==> src/rtl/multicycle_control_unit_pkg.sv <==
// Shared types and encodings for the multi-cycle RV32I control unit.
// Holds the FSM state enum, opcodes, ALUOp codes and datapath mux selects.
package mc_ctrl_pkg;

  typedef enum logic [3:0] {
    FETCH,
    DECODE,
    MEMADR,
    MEMREAD,
    MEMWB,
    MEMWRITE,
    EXECUTER,
    EXECUTEI,
    ALUWB,
    BEQ,
    JAL
  } state_t;

  typedef enum logic [1:0] {
    ALUOP_ADD   = 2'b00,
    ALUOP_SUB   = 2'b01,
    ALUOP_FUNCT = 2'b10
  } aluop_t;

  localparam logic [6:0] OP_LW   = 7'b0000011;
  localparam logic [6:0] OP_SW   = 7'b0100011;
  localparam logic [6:0] OP_R    = 7'b0110011;
  localparam logic [6:0] OP_I    = 7'b0010011;
  localparam logic [6:0] OP_JAL  = 7'b1101111;
  localparam logic [6:0] OP_BEQ  = 7'b1100011;

  localparam logic [2:0] ALU_ADD = 3'b000;
  localparam logic [2:0] ALU_SUB = 3'b001;
  localparam logic [2:0] ALU_AND = 3'b010;
  localparam logic [2:0] ALU_OR  = 3'b011;
  localparam logic [2:0] ALU_XOR = 3'b100;
  localparam logic [2:0] ALU_SLT = 3'b101;
  localparam logic [2:0] ALU_SLL = 3'b110;
  localparam logic [2:0] ALU_SRL = 3'b111;

  localparam logic [1:0] RES_ALUOUT    = 2'b00;
  localparam logic [1:0] RES_DATA      = 2'b01;
  localparam logic [1:0] RES_ALURESULT = 2'b10;

  localparam logic [1:0] SRCA_PC    = 2'b00;
  localparam logic [1:0] SRCA_OLDPC = 2'b01;
  localparam logic [1:0] SRCA_RD1   = 2'b10;

  localparam logic [1:0] SRCB_WDATA = 2'b00;
  localparam logic [1:0] SRCB_IMM   = 2'b01;
  localparam logic [1:0] SRCB_FOUR  = 2'b10;

  localparam logic [1:0] IMM_I = 2'b00;
  localparam logic [1:0] IMM_S = 2'b01;
  localparam logic [1:0] IMM_B = 2'b10;
  localparam logic [1:0] IMM_J = 2'b11;

  function automatic logic [1:0] imm_src_of(input logic [6:0] op);
    case (op)
      OP_SW:   return IMM_S;
      OP_BEQ:  return IMM_B;
      OP_JAL:  return IMM_J;
      default: return IMM_I;
    endcase
  endfunction

endpackage

==> src/rtl/multicycle_control_unit_if.sv <==
// Control-unit <-> datapath bundle: IR fields and status in, selects and strobes out.
interface multicycle_control_unit_if;
  import mc_ctrl_pkg::*;

  logic [6:0] op;
  logic [2:0] funct3;
  logic [6:0] funct7;
  logic       zero;
  logic       mem_ready;

  logic       pc_write;
  logic       adr_src;
  logic       mem_write;
  logic       ir_write;
  logic [1:0] result_src;
  logic [1:0] alu_src_a;
  logic [1:0] alu_src_b;
  logic [1:0] imm_src;
  logic       reg_write;
  logic [2:0] alu_control;
  logic       illegal_instr;
  logic       instr_retired;

  modport master (
    input  op, funct3, funct7, zero, mem_ready,
    output pc_write, adr_src, mem_write, ir_write, result_src, alu_src_a,
           alu_src_b, imm_src, reg_write, alu_control, illegal_instr,
           instr_retired
  );

  modport slave (
    output op, funct3, funct7, zero, mem_ready,
    input  pc_write, adr_src, mem_write, ir_write, result_src, alu_src_a,
           alu_src_b, imm_src, reg_write, alu_control, illegal_instr,
           instr_retired
  );
endinterface

==> src/rtl/multicycle_control_unit_alu_decoder_ext.sv <==
// Combinational ALU decoder: ALUOp plus instruction fields to alu_control.
// EXT_ALU adds xor/sll/srl; otherwise those funct3 codes fall back to add.
module alu_decoder_ext
  import mc_ctrl_pkg::*;
#(
  parameter bit EXT_ALU = 1'b0
) (
  input  aluop_t     aluop,
  input  logic       op5,
  input  logic [2:0] funct3,
  input  logic       funct7_5,
  output logic [2:0] alu_control
);

  always_comb begin
    alu_control = ALU_ADD;
    case (aluop)
      ALUOP_ADD: alu_control = ALU_ADD;
      ALUOP_SUB: alu_control = ALU_SUB;
      ALUOP_FUNCT: begin
        case (funct3)
          3'b000:  alu_control = (op5 & funct7_5) ? ALU_SUB : ALU_ADD;
          3'b010:  alu_control = ALU_SLT;
          3'b110:  alu_control = ALU_OR;
          3'b111:  alu_control = ALU_AND;
          3'b100:  alu_control = EXT_ALU ? ALU_XOR : ALU_ADD;
          3'b001:  alu_control = EXT_ALU ? ALU_SLL : ALU_ADD;
          3'b101:  alu_control = EXT_ALU ? ALU_SRL : ALU_ADD;
          default: alu_control = ALU_ADD;
        endcase
      end
      default: alu_control = ALU_ADD;
    endcase
  end

endmodule

==> src/rtl/multicycle_control_unit.sv <==
// Moore FSM sequencing RV32I instructions over a shared memory in 3-5 cycles.
// Outputs are decoded from state (and status inputs); strobes are masked during reset.
module multicycle_control_unit
  import mc_ctrl_pkg::*;
#(
  parameter bit MEM_WAIT = 1'b1,
  parameter bit EXT_ALU  = 1'b0
) (
  input logic                         clk,
  input logic                         rst,
  multicycle_control_unit_if.master   bus
);

  state_t     state, next_state;
  aluop_t     aluop;
  logic       ready;
  logic       pcw, irw, mw, rw, ill, ret;
  logic       adr;
  logic [1:0] res, srca, srcb;
  logic [2:0] alu_ctl;

  assign ready = MEM_WAIT ? bus.mem_ready : 1'b1;

  always_ff @(posedge clk or posedge rst) begin
    if (rst) state <= FETCH;
    else     state <= next_state;
  end

  always_comb begin
    next_state = FETCH;
    aluop      = ALUOP_ADD;
    pcw        = 1'b0;
    irw        = 1'b0;
    mw         = 1'b0;
    rw         = 1'b0;
    ill        = 1'b0;
    ret        = 1'b0;
    adr        = 1'b0;
    res        = RES_ALUOUT;
    srca       = SRCA_PC;
    srcb       = SRCB_WDATA;
    case (state)
      FETCH: begin
        srcb       = SRCB_FOUR;
        res        = RES_ALURESULT;
        irw        = ready;
        pcw        = ready;
        next_state = ready ? DECODE : FETCH;
      end
      DECODE: begin
        srca = SRCA_OLDPC;
        srcb = SRCB_IMM;
        case (bus.op)
          OP_LW, OP_SW: next_state = MEMADR;
          OP_R:         next_state = EXECUTER;
          OP_I:         next_state = EXECUTEI;
          OP_JAL:       next_state = JAL;
          OP_BEQ:       next_state = BEQ;
          default: begin
            next_state = FETCH;
            ill        = 1'b1;
            ret        = 1'b1;
          end
        endcase
      end
      MEMADR: begin
        srca       = SRCA_RD1;
        srcb       = SRCB_IMM;
        next_state = (bus.op == OP_SW) ? MEMWRITE : MEMREAD;
      end
      MEMREAD: begin
        adr        = 1'b1;
        next_state = ready ? MEMWB : MEMREAD;
      end
      MEMWB: begin
        res = RES_DATA;
        rw  = 1'b1;
        ret = 1'b1;
      end
      MEMWRITE: begin
        // write strobe stays up across the stall; retire only on completion
        adr        = 1'b1;
        mw         = 1'b1;
        ret        = ready;
        next_state = ready ? FETCH : MEMWRITE;
      end
      EXECUTER: begin
        srca       = SRCA_RD1;
        aluop      = ALUOP_FUNCT;
        next_state = ALUWB;
      end
      EXECUTEI: begin
        srca       = SRCA_RD1;
        srcb       = SRCB_IMM;
        aluop      = ALUOP_FUNCT;
        next_state = ALUWB;
      end
      ALUWB: begin
        rw  = 1'b1;
        ret = 1'b1;
      end
      BEQ: begin
        srca  = SRCA_RD1;
        aluop = ALUOP_SUB;
        pcw   = bus.zero;
        ret   = 1'b1;
      end
      JAL: begin
        srca       = SRCA_OLDPC;
        srcb       = SRCB_FOUR;
        pcw        = 1'b1;
        next_state = ALUWB;
      end
      default: next_state = FETCH;
    endcase
  end

  alu_decoder_ext #(.EXT_ALU(EXT_ALU)) u_alu_dec (
    .aluop       (aluop),
    .op5         (bus.op[5]),
    .funct3      (bus.funct3),
    .funct7_5    (bus.funct7[5]),
    .alu_control (alu_ctl)
  );

  logic unused_funct7;
  assign unused_funct7 = ^{bus.funct7[6], bus.funct7[4:0]};

  assign bus.pc_write      = pcw & ~rst;
  assign bus.ir_write      = irw & ~rst;
  assign bus.mem_write     = mw  & ~rst;
  assign bus.reg_write     = rw  & ~rst;
  assign bus.illegal_instr = ill & ~rst;
  assign bus.instr_retired = ret & ~rst;
  assign bus.adr_src       = adr;
  assign bus.result_src    = res;
  assign bus.alu_src_a     = srca;
  assign bus.alu_src_b     = srcb;
  assign bus.imm_src       = imm_src_of(bus.op);
  assign bus.alu_control   = alu_ctl;

endmodule

==> src/flat_wrapper.sv <==
// flat-port wrapper written by rule: the top's interface ports become plain ports
module multicycle_control_unit_flat import mc_ctrl_pkg::*;
#(
  parameter bit MEM_WAIT = 1'b1,
  parameter bit EXT_ALU  = 1'b0
)
  (clk, rst, bus_op, bus_funct3, bus_funct7, bus_zero, bus_mem_ready, bus_pc_write, bus_adr_src, bus_mem_write, bus_ir_write, bus_result_src, bus_alu_src_a, bus_alu_src_b, bus_imm_src, bus_reg_write, bus_alu_control, bus_illegal_instr, bus_instr_retired);
  multicycle_control_unit_if bus_i ();
  input logic clk;
  input logic rst;
  input wire logic [$bits(bus_i.op)-1:0] bus_op;
  input wire logic [$bits(bus_i.funct3)-1:0] bus_funct3;
  input wire logic [$bits(bus_i.funct7)-1:0] bus_funct7;
  input wire logic [$bits(bus_i.zero)-1:0] bus_zero;
  input wire logic [$bits(bus_i.mem_ready)-1:0] bus_mem_ready;
  output wire logic [$bits(bus_i.pc_write)-1:0] bus_pc_write;
  output wire logic [$bits(bus_i.adr_src)-1:0] bus_adr_src;
  output wire logic [$bits(bus_i.mem_write)-1:0] bus_mem_write;
  output wire logic [$bits(bus_i.ir_write)-1:0] bus_ir_write;
  output wire logic [$bits(bus_i.result_src)-1:0] bus_result_src;
  output wire logic [$bits(bus_i.alu_src_a)-1:0] bus_alu_src_a;
  output wire logic [$bits(bus_i.alu_src_b)-1:0] bus_alu_src_b;
  output wire logic [$bits(bus_i.imm_src)-1:0] bus_imm_src;
  output wire logic [$bits(bus_i.reg_write)-1:0] bus_reg_write;
  output wire logic [$bits(bus_i.alu_control)-1:0] bus_alu_control;
  output wire logic [$bits(bus_i.illegal_instr)-1:0] bus_illegal_instr;
  output wire logic [$bits(bus_i.instr_retired)-1:0] bus_instr_retired;
  assign bus_i.op = bus_op;
  assign bus_i.funct3 = bus_funct3;
  assign bus_i.funct7 = bus_funct7;
  assign bus_i.zero = bus_zero;
  assign bus_i.mem_ready = bus_mem_ready;
  assign bus_pc_write = bus_i.pc_write;
  assign bus_adr_src = bus_i.adr_src;
  assign bus_mem_write = bus_i.mem_write;
  assign bus_ir_write = bus_i.ir_write;
  assign bus_result_src = bus_i.result_src;
  assign bus_alu_src_a = bus_i.alu_src_a;
  assign bus_alu_src_b = bus_i.alu_src_b;
  assign bus_imm_src = bus_i.imm_src;
  assign bus_reg_write = bus_i.reg_write;
  assign bus_alu_control = bus_i.alu_control;
  assign bus_illegal_instr = bus_i.illegal_instr;
  assign bus_instr_retired = bus_i.instr_retired;
  multicycle_control_unit #(.MEM_WAIT(MEM_WAIT), .EXT_ALU(EXT_ALU)) u_core (.clk(clk), .rst(rst), .bus(bus_i));
endmodule
==> config.mk <==
export PLATFORM = asap7
export DESIGN_NAME = multicycle_control_unit_flat
export DESIGN_NICKNAME = d
export VERILOG_FILES = /design/src/rtl/multicycle_control_unit_pkg.sv /design/src/rtl/multicycle_control_unit_if.sv /design/src/rtl/multicycle_control_unit_alu_decoder_ext.sv /design/src/rtl/multicycle_control_unit.sv /design/src/flat_wrapper.sv
export SDC_FILE = /design/constraint.sdc
export NUM_CORES = 1
export LEC_CHECK = 0
export BUFFER_PORTS_ARGS = -buffer_cell BUFx2_ASAP7_75t_R
export CORE_MARGIN = 1
export CORE_UTILIZATION = 30
export CORNER = BC
export DETAILED_ROUTE_END_ITERATION = 10
export MAX_ROUTING_LAYER = M5
export PLACE_DENSITY = 0.68
export SYNTH_ARGS = -nofsm -noshare
export SYNTH_HDL_FRONTEND = slang
export SYNTH_SLANG_ARGS = --single-unit
export TNS_END_PERCENT = 30
==> constraint.sdc <==
# times in ps, capacitances in fF
create_clock -name clk -period 340 [get_ports clk]
set_input_delay 17 -clock clk [delete_from_list [all_inputs] [get_ports clk]]
set_output_delay 17 -clock clk [all_outputs]
set_load 0.5 [all_outputs]
==> results of run 1 <==
-- cell families after synthesis --
group                     count (synthesis)
AOI/OAI and AO/OA                        22
and+or+nand+nor                          40
DFF                                       4
xor gates and xnor gates                  3
buffers and inverters                    17
other                                     1
-- report_power, final --
part	switching, uW	internal [uW]	leakage, uW
Clock	6.77	11.6	0.000130
Combinational	19.7	27.9	0.00708
Sequential	4.91	13.2	0.000418
-- layout by cell type, fill, tap and decap left out, types with 5 or more instances in the layout --
master	synthesis	final
AO32x1	5	5
AND4x1	6	6
BUFx2	3	36
OA21x2	5	5
INVx1	7	7
AO21x1	7	7
AND3x1	13	13
-- repair_timing --
| item | CTS | global route |
|---|---|---|
| hold endpoints to repair | 4 | 0 |
| gates resized for setup | 0 | 0 |
| hold buffers | 1 | 0 |
-- worst max-delay path, delay by kind of cell, from the launching register on --
| family | cells | cell delay, ps |
|---|---|---|
| AO/OA/AOI/OAI | 3 | 70 |
| flip-flops | 1 | 79 |
| buffers and inverters | 2 | 40 |
-- per-layer routing --
metal  GRT usage (%)  up-vias  part of all wire, %
M4              1.50       11                  8.3
M3              9.12       56                   44
M2              11.0      480                   42
M1                 -      379                    -
M5              1.89        0                  4.8
M6                 -        0                    0
M7                 -        -                    0
-- cell type report --
type | count | area (sq um)
fillers | 184 | 17.3
multi-input cells | 65 | 6.68
repair buffers | 33 | 2.41
flip-flops and latches | 4 | 1.52
well taps | 40 | 1.17
inverters | 11 | 0.583
clock buffers | 3 | 0.219
tie cells | 4 | 0.175
-- how the worst max path moves through the flow --
stage / start / to / depth (start not counted)
after floorplan: u_core.state[0]$_DFF_PP0_ / bus_instr_retired / 5
after global placement: u_core.state[2]$_DFF_PP0_ / bus_instr_retired / 5
after detailed placement: u_core.state[2]$_DFF_PP0_ / bus_instr_retired / 5
after CTS: u_core.state[2]$_DFF_PP0_ / bus_instr_retired / 5
after global routing: u_core.state[2]$_DFF_PP0_ / bus_instr_retired / 5
final: u_core.state[2]$_DFF_PP0_ / bus_instr_retired / 5
-- cell usage after synthesis (3+ instances only) --
cell | instances | share of area [%]
AND3x1 | 13 | 12
AO21x1 | 7 | 6.5
INVx1 | 7 | 3.3
AND4x1 | 6 | 6.5
AO32x1 | 5 | 6.2
OA21x2 | 5 | 5.4
AND2x2 | 4 | 3.7
DFFASRHQNx1 | 4 | 16
NAND2x1 | 4 | 3.7
NOR2x1 | 4 | 3.7
BUFx2 | 3 | 2.3
INVx2 | 3 | 1.9
-- per-stage QoR --
stage	total power (uW)	utilization (%)	cells	instance area, sq um
2_1_floorplan	53.2	-	90	9.52
3_3_place_gp	65.3	41.5	156	12.5
3_5_place_dp	65.8	41.5	156	12.5
4_1_cts	84.6	42.4	160	12.7
5_1_grt	88.2	42.4	160	12.7
6_report	84.1	42.4	160	12.7
==> metrics.md, run 1 <==
| Metric | Value |
|---|---|
| Synth cell types | 30 |
| Ys Warns | 1 |
| MaxCap Viol Count | 0 |
| Critical path data required time | 323 ps |
| Worst flop-to-flop path startpoint | u_core.state[0]$_DFF_PP0_ |
| PortBufs | 32 |
| M3 Wirelength | 101 microns |
| XOR/XNOR share of the synthesized area | 5.28% |
| Async SR Flop Fraction | 100% |
| CP Capture Type | output port |
| Share of the yosys chip area belonging to registers | 16.1% |
| Worst VDD drop | 0.00291 V |
| Final nets | 143 |
| GRT Util Overall | 6.26% |
| Reg2Reg Depth | 4 |
| Antenna Nets Post-Route | 0 |
| Pin count of the biggest net entering global routing | 17 |
| # IOs | 39 |
| DRT Wirelength | 228 microns |
| # setup viols final | 0 |
| Area Growth Syn to Fin | 35.7% |
| Die width | 7.59 microns |
| Crit path largest cell delay | 79 ps |
| GRT overflow | 0 |
| CTS tree | built |
| Compound-Gate Fraction of Synth Area | 24.4% |
| Critical R2R Capture | u_core.state[2]$_DFF_PP0_ |
| Post-DP HPWL | 187 microns |
| Worst-path cell with the longest stage delay | DFFASRHQNx1 |
| Status | complete, no violations |
| First-pass GRT wire length | 377 microns |
| M4 WL | 19 microns |
| Post-synthesis cell count | 87 |
| PwrDens | 6600 mW/mm^2 |
| Die area | 57.7 sq um |
| M2 Wirelength | 95 microns |
| CTS H-Tree Depth | 1 |
| Unrepaired setup endpoints after global routing | false |
| Least-Margin Pin Slew | 94.4 ps |
| Worst Hold Class | input port to asynchronous set/reset pin |
| Crit path kind | flop to output port |
| Skew final | 0.852 ps |
| Fin crit period | 232 ps |
| # DRC | 0 |
| CTS Buf Count | 3 |
| Post-CTS Setup Inserts | 0 |
| Post-synthesis simple-gate area fraction | 41.5% |
| Hold WS | 6.73 ps |
| Die Y | 7.59 microns |
| Final Hold Fails | 0 |
| Vias post-DR | 926 |
| RD Place Congestion | 0.522 |
| R2R setup slack | 154 ps |
| Adder-cell area share of the yosys netlist | 0% |
| CORE AREA | 30.0 sq um |
| Synth Cell Area | 9.39 sq um |
| Iter 0 DRT Violations | 14 |
| Largest Register | u_core.state |
| Fin Setup TNS | 0 ps |
| Starting density of the core | 31.3% |
| Rows | 20 |
| CP Cell Sequence | INVx1 > OA211x2 > AO21x1 > AO21x2 > BUFx2 |
| FF+latch count, synth | 4 |
| Largest family of logic cells by synthesized area | simple AND/OR/NAND/NOR gates |
| Clk root buf | BUFx2 |
| Clock latency at the later pin of the worst-skew pair | 25 ps |
| Max reg flops | 4 |
| Vias in the first global route | 870 |
| Antenna diodes | 0 |
| Final Max Slew Viols | 0 |
| Slack of the critical path | 108 ps |
| F_max | 4300 MHz |
| Synth Flop Type | DFFASRHQNx1 |
| Worst setup SP type | flop |
| Via-per-instance ratio | 5.79 |
| Share of cells above drive strength 1 | 49.2% |
| Syn_area_per_cell | 0.108 sq um |
| Clock-pin slew on the worst setup and hold paths | 7 ps |
| Crit path DAT | 215 ps |
| Wire per inst | 1.43 microns |
| Fin crit share | 68.4% |
| Pre-CTS WS | 134 ps |
| Leakage | 0.00762 uW |
| Largest regs | u_core.state (4) |
| Sink Count | 4 |
| Drt pass-1 iters | 3 |
| Worst-path fanout max | 16 |
| Slew margin rel. | 70.5% |
| Clk buf depth | 2 |
(Power assumes the default switching activity.)
==> inputs of run 2 (changes only) <==
PLACE_DENSITY = 0.7   (was 0.68)
clock period = 201 ps   (was 340 ps; I/O delays follow)
==> run 2 against run 1 <==
Die area is the same. Non-clock buffer count increased by 10. Clock skew is essentially flat. Via count rose by 2.2%. Routed wire length is 1.8% higher. Flip-flop and latch count unchanged. Combinational power increased by 92%. Core utilization is 2.9 points higher. Sequential power is 49% higher. Sequential share of layout area decreased by 0.76 points. Clock-buffer cell count unchanged. Largest power group unchanged. Highest routed layer unchanged.
==> metrics.md, run 2 (same netlist as run 1, synthesis figures left out) <==
| Metric | Value |
|---|---|
| DRT Wirelength | 232 microns |
| M4 WL | 26 microns |
| Clock-pin slew on the worst setup and hold paths | 7 ps |
| RD Place Congestion | 0.523 |
| Antenna diodes | 0 |
| Clock latency at the later pin of the worst-skew pair | 25 ps |
| Skew final | 0.809 ps |
| # DRC | 0 |
| Slew margin rel. | 83.7% |
| Final nets | 153 |
| Worst-path cell with the longest stage delay | DFFASRHQNx1 |
| CTS H-Tree Depth | 1 |
| Reg2Reg Depth | 4 |
| Top delay family on crit path | simple AND/OR/NAND/NOR gates |
| Rows | 20 |
| CORE AREA | 30.0 sq um |
| Die Y | 7.59 microns |
| Most common cell after layout, fill and taps aside | BUFx2 |
| Fin Setup TNS | 0 ps |
| Largest regs | u_core.state (4) |
| Filler Cells Inserted | 174 |
| Wire per inst | 1.36 microns |
| Crit path kind | flop to output port |
| Unrepaired setup endpoints after global routing | false |
| GRT Util Overall | 6.23% |
| Critical path data required time | 191 ps |
| Clk root buf | BUFx2 |
| Share of cells above drive strength 1 | 53.8% |
| First-pass GRT wire length | 375 microns |
| Pin count of the biggest net entering global routing | 11 |
| PortBufs | 32 |
| CTS tree | built |
| Die width | 7.59 microns |
| Final Hold Fails | 0 |
| Final Max Slew Viols | 0 |
| Starting density of the core | 31.3% |
| Leakage | 0.00888 uW |
| M2 Wirelength | 85 microns |
| M3 Wirelength | 111 microns |
| Die area | 57.7 sq um |
| # IOs | 39 |
| Drt pass-1 iters | 2 |
| Worst VDD drop | 0.00479 V |
| Fin crit share | 95.5% |
| Max reg flops | 4 |
| CP Cell Sequence | BUFx3 > AND4x2 > AND4x2 > AO21x2 > BUFx2 |
| Crit path DAT | 182 ps |
| # setup viols final | 0 |
| GRT overflow | 0 |
| Area Growth Syn to Fin | 45.0% |
| Clk buf depth | 2 |
| Via-per-instance ratio | 5.56 |
| Antenna Nets Post-Route | 0 |
| Count of buffer and inverter cells on the critical path | 2 |
| Crit-path most repeated cell | AND4x2 |
| Status | complete, no violations |
| Crit path largest cell delay | 52 ps |
| Hold WS | 11.8 ps |
| Post-DP HPWL | 196 microns |
| CP Capture Type | output port |
| CTS Buf Count | 3 |
| Vias post-DR | 946 |
| Vias in the first global route | 864 |
| Most frequent cells in the layout | 37 x BUFx2, 13 x AND3x1, 9 x BUFx3, 7 x INVx1, 7 x AO21x1 |
| Largest Register | u_core.state |
| Sink Count | 4 |
| Worst-path fanout max | 5 |
| WP depth | 5 |
| Least-Margin Pin Slew | 52.1 ps |
| Worst Hold Class | input port to asynchronous set/reset pin |
| PwrDens | 11000 mW/mm^2 |
| Fin crit period | 192 ps |
| Worst setup SP type | flop |
| F_max | 5210 MHz |
| Iter 0 DRT Violations | 3 |
| MaxCap Viol Count | 0 |
-- run 2: changes by cell type in the layout (fill, tap and decap cells not counted) --
cell | before | now
BUFx3 | 0 | 9
AND4x1 | 6 | 5
AND4x2 | 2 | 3
BUFx2 | 36 | 37
-- run 2: worst paths after layout --
check / from / endpoint / slack (ps)
max in group asynchronous: rst / u_core.state[2]$_DFF_PP0_ / 178
setup / recovery: u_core.state[2]$_DFF_PP0_ / bus_instr_retired / 9
hold reg to reg: u_core.state[3]$_DFF_PP0_ / u_core.state[0]$_DFF_PP0_ / 67
setup reg to reg: u_core.state[1]$_DFF_PP0_ / u_core.state[2]$_DFF_PP0_ / 38
min in group clk: bus_op[1] / u_core.state[0]$_DFF_PP0_ / 15
hold / removal: rst / u_core.state[3]$_DFF_PP0_ / 12
-- run 2: tightest hold or removal path: cells and delay by family --
family	cells	cell delay (ps)
buf+inv	4	46
-- run 2: area by class of cell --
class | count | area (sq um) | area share [%]
sequential | 4 | 1.52 | 11.1
tie | 4 | 0.175 | 1.28
multi-input combinational | 65 | 6.69 | 49.1
tap | 40 | 1.17 | 8.57
inverter | 11 | 0.583 | 4.28
clock buffer | 3 | 0.219 | 1.61
timing repair buffer | 43 | 3.27 | 24.0
-- run 2: routing by layer --
layer	GRT usage [%]	share of wire, %	up-vias
M7	-	0	-
M5	1.82	3.9	0
M2	10.7	37	471
M4	1.71	11	11
M6	-	0	0
M3	9.17	48	66
M1	-	-	398
-- run 2: timing repair --
item,4_1_cts,5_1_grt
setup buffers,0,3
endpoints found under the setup margin,0,1
endpoints found under the hold margin,4,0
gates resized for setup,0,1
hold buffers,2,0
-- run 2: metrics by stage --
step	power, uW	utilization, %	setup WS, ps	cells	cell area, sq um
floorplan	90.0	-	58.2	90	9.52
global placement	116	43.2	31.4	162	13.0
CTS	149	44.4	3.50	167	13.3
finish	149	45.3	8.97	170	13.6
detailed placement	116	43.2	31.5	162	13.0
global route	156	45.3	3.77	170	13.6
-- run 2: where the power goes --
part,switching [uW],internal (uW)
sequential,4.51,22.3
combinational,38.3,53.2
clock,11.4,19.6
total,54.2,95.2
==> inputs of run 3 (changes only) <==
PLACE_DENSITY = default   (was 0.7)
PLACE_DENSITY_LB_ADDON = 0.15   (was default)
RECOVER_POWER = 25   (was default)
clock period = 177 ps   (was 201 ps; I/O delays follow)
==> run 3 against run 2 <==
Combinational power grew 20%. Design area grew 3.2%. Register-to-register slack lost 16 ps. Critical path type unchanged. Sequential share of layout area shrank 0.35 points. Critical path depth is the same. First-iteration DRC count grew to 9.3 times the previous value.
==> metrics.md, run 3 (same netlist as run 1, synthesis figures left out) <==
| Metric | Value |
|---|---|
| Critical R2R Capture | u_core.state[0]$_DFF_PP0_ |
| Reg2Reg Depth | 5 |
| Least-Margin Pin Slew | 39.3 ps |
| Most frequent cells in the layout | 35 x BUFx2, 12 x AND3x1, 11 x BUFx3, 7 x INVx1, 7 x AO21x1 |
| Leakage | 0.00963 uW |
| Crit path largest cell delay | 49 ps |
| Starting density of the core | 31.3% |
| Area Growth Syn to Fin | 49.7% |
| # DRC | 0 |
| RD Place Congestion | 0.527 |
| Drt pass-1 iters | 3 |
| Largest regs | u_core.state (4) |
| Clk buf depth | 2 |
| Clock-pin slew on the worst setup and hold paths | 7 ps |
| CTS tree | built |
| Share of cells above drive strength 1 | 55.3% |
| Critical Path Start | u_core.state[0]$_DFF_PP0_ |
| GRT Util Overall | 6.88% |
| Clk root buf | BUFx2 |
| Vias in the first global route | 935 |
| Fin Setup TNS | 0 ps |
| First-pass GRT wire length | 412 microns |
| F_max | 5690 MHz |
| Post-DP HPWL | 207 microns |
| Die Y | 7.59 microns |
| CORE AREA | 30.0 sq um |
| Slew margin rel. | 87.7% |
| MaxCap Viol Count | 0 |
| Hold WS | 1.05 ps |
| Final nets | 155 |
| Max reg flops | 4 |
| Critical path data required time | 168 ps |
| Die area | 57.7 sq um |
| Unrepaired setup endpoints after global routing | true |
| Clock latency at the later pin of the worst-skew pair | 25 ps |
| Slack of the critical path | 1.41 ps |
| Crit path DAT | 167 ps |
| Fin crit period | 176 ps |
| Pre-CTS WS | 20.6 ps |
| CP Cell Sequence | INVx2 > AND4x2 > AND4x2 > AO21x2 > BUFx3 |
| Crit path capture | bus_instr_retired |
| Crit path kind | flop to output port |
| Rows | 20 |
| CTS Buf Count | 3 |
| R2R setup slack | 22 ps |
| Pin count of the biggest net entering global routing | 14 |
| Iter 0 DRT Violations | 28 |
| DRT Wirelength | 251 microns |
| Skew final | 0.831 ps |
| CTS H-Tree Depth | 1 |
| Final Hold Fails | 0 |
| GRT overflow | 0 |
| Worst setup SP type | flop |
| Finished layout cell area | 14.1 sq um |
| Worst flop-to-flop path startpoint | u_core.state[1]$_DFF_PP0_ |
| Via-per-instance ratio | 5.53 |
| PwrDens | 12400 mW/mm^2 |
| Worst VDD drop | 0.00516 V |
| # IOs | 39 |
| Worst-path cell with the longest stage delay | DFFASRHQNx1 |
| Design Power | 174 uW |
| Vias post-DR | 952 |
| Final Max Slew Viols | 0 |
| Status | complete, no violations |
| Largest Register | u_core.state |
| CP Capture Type | output port |
| Sink Count | 4 |
| Area after DPL | 13.2 sq um |
| Antenna diodes | 0 |
| Worst Hold Class | input port to asynchronous set/reset pin |
| Crit-path most repeated cell | AND4x2 |
| Wire per inst | 1.46 microns |
| Die width | 7.59 microns |
| PortBufs | 32 |
| Worst-path fanout max | 5 |
| Antenna Nets Post-Route | 0 |
| # setup viols final | 0 |
| Fin crit share | 99.2% |
| Most common cell after layout, fill and taps aside | BUFx2 |
## run 3: cell types whose count changed in the layout (fill, tap and decap cells not counted), sizes merged
cell	delta
BUF	+2
## run 3: report_power, final
group	internal, uW	leakage (uW)	switching, uW	total, uW
Combinational	63.6	0.00908	46.5	110
Sequential	25.4	0.000418	3.63	29.0
Clock	22.3	0.000130	12.6	34.9
## run 3: what timing repair did
item	in CTS	in global routing
gates resized for setup	3	5
setup buffers	0	4
pin swaps	1	4
hold endpoints to repair	4	0
setup endpoints to repair	4	7
hold buffers	1	0
## run 3: layer usage
layer | routed length [microns] | vias to the layer above | part of all wire [%] | GRT usage [%]
M1 | - | 401 | - | -
M5 | 16 | 0 | 6.4 | 2.91
M4 | 15 | 16 | 6.0 | 1.21
M6 | 0 | 0 | 0 | -
M2 | 98 | 496 | 39 | 11.2
M7 | 0 | - | 0 | -
M3 | 121 | 39 | 48 | 10.5
## run 3: cell type report
| cell class | instances | area, sq um |
|---|---|---|
| multi-input cells | 65 | 6.81 |
| well taps | 40 | 1.17 |
| flip-flops and latches | 4 | 1.52 |
| clock buffers | 3 | 0.219 |
| inverters | 11 | 0.583 |
| tie cells | 4 | 0.175 |
| fillers | 196 | 16.0 |
| repair buffers | 45 | 3.59 |
## run 3: worst min path at each step
stage | depth (start not counted) | startpoint | endpoint
after floorplan | 1 | rst | u_core.state[0]$_DFF_PP0_
after global placement | 2 | rst | u_core.state[3]$_DFF_PP0_
after detailed placement | 2 | rst | u_core.state[3]$_DFF_PP0_
after CTS | 3 | rst | u_core.state[1]$_DFF_PP0_
after global routing | 3 | rst | u_core.state[2]$_DFF_PP0_
final | 3 | rst | u_core.state[1]$_DFF_PP0_
## run 3: metrics by stage
| stage | instances | utilization (%) |
|---|---|---|
| after floorplan | 90 | - |
| after global placement | 164 | 43.8 |
| after detailed placement | 164 | 43.8 |
| after CTS | 168 | 45.0 |
| after global routing | 172 | 46.8 |
| final | 172 | 46.8 |
## run 3: critical path, delay by kind of cell (launching register included)
kind | cells | cell delay, ps
AOI/OAI and AO/OA | 1 | 13
DFF | 1 | 49
and+or+nand+nor | 2 | 58
buffers and inverters | 2 | 21
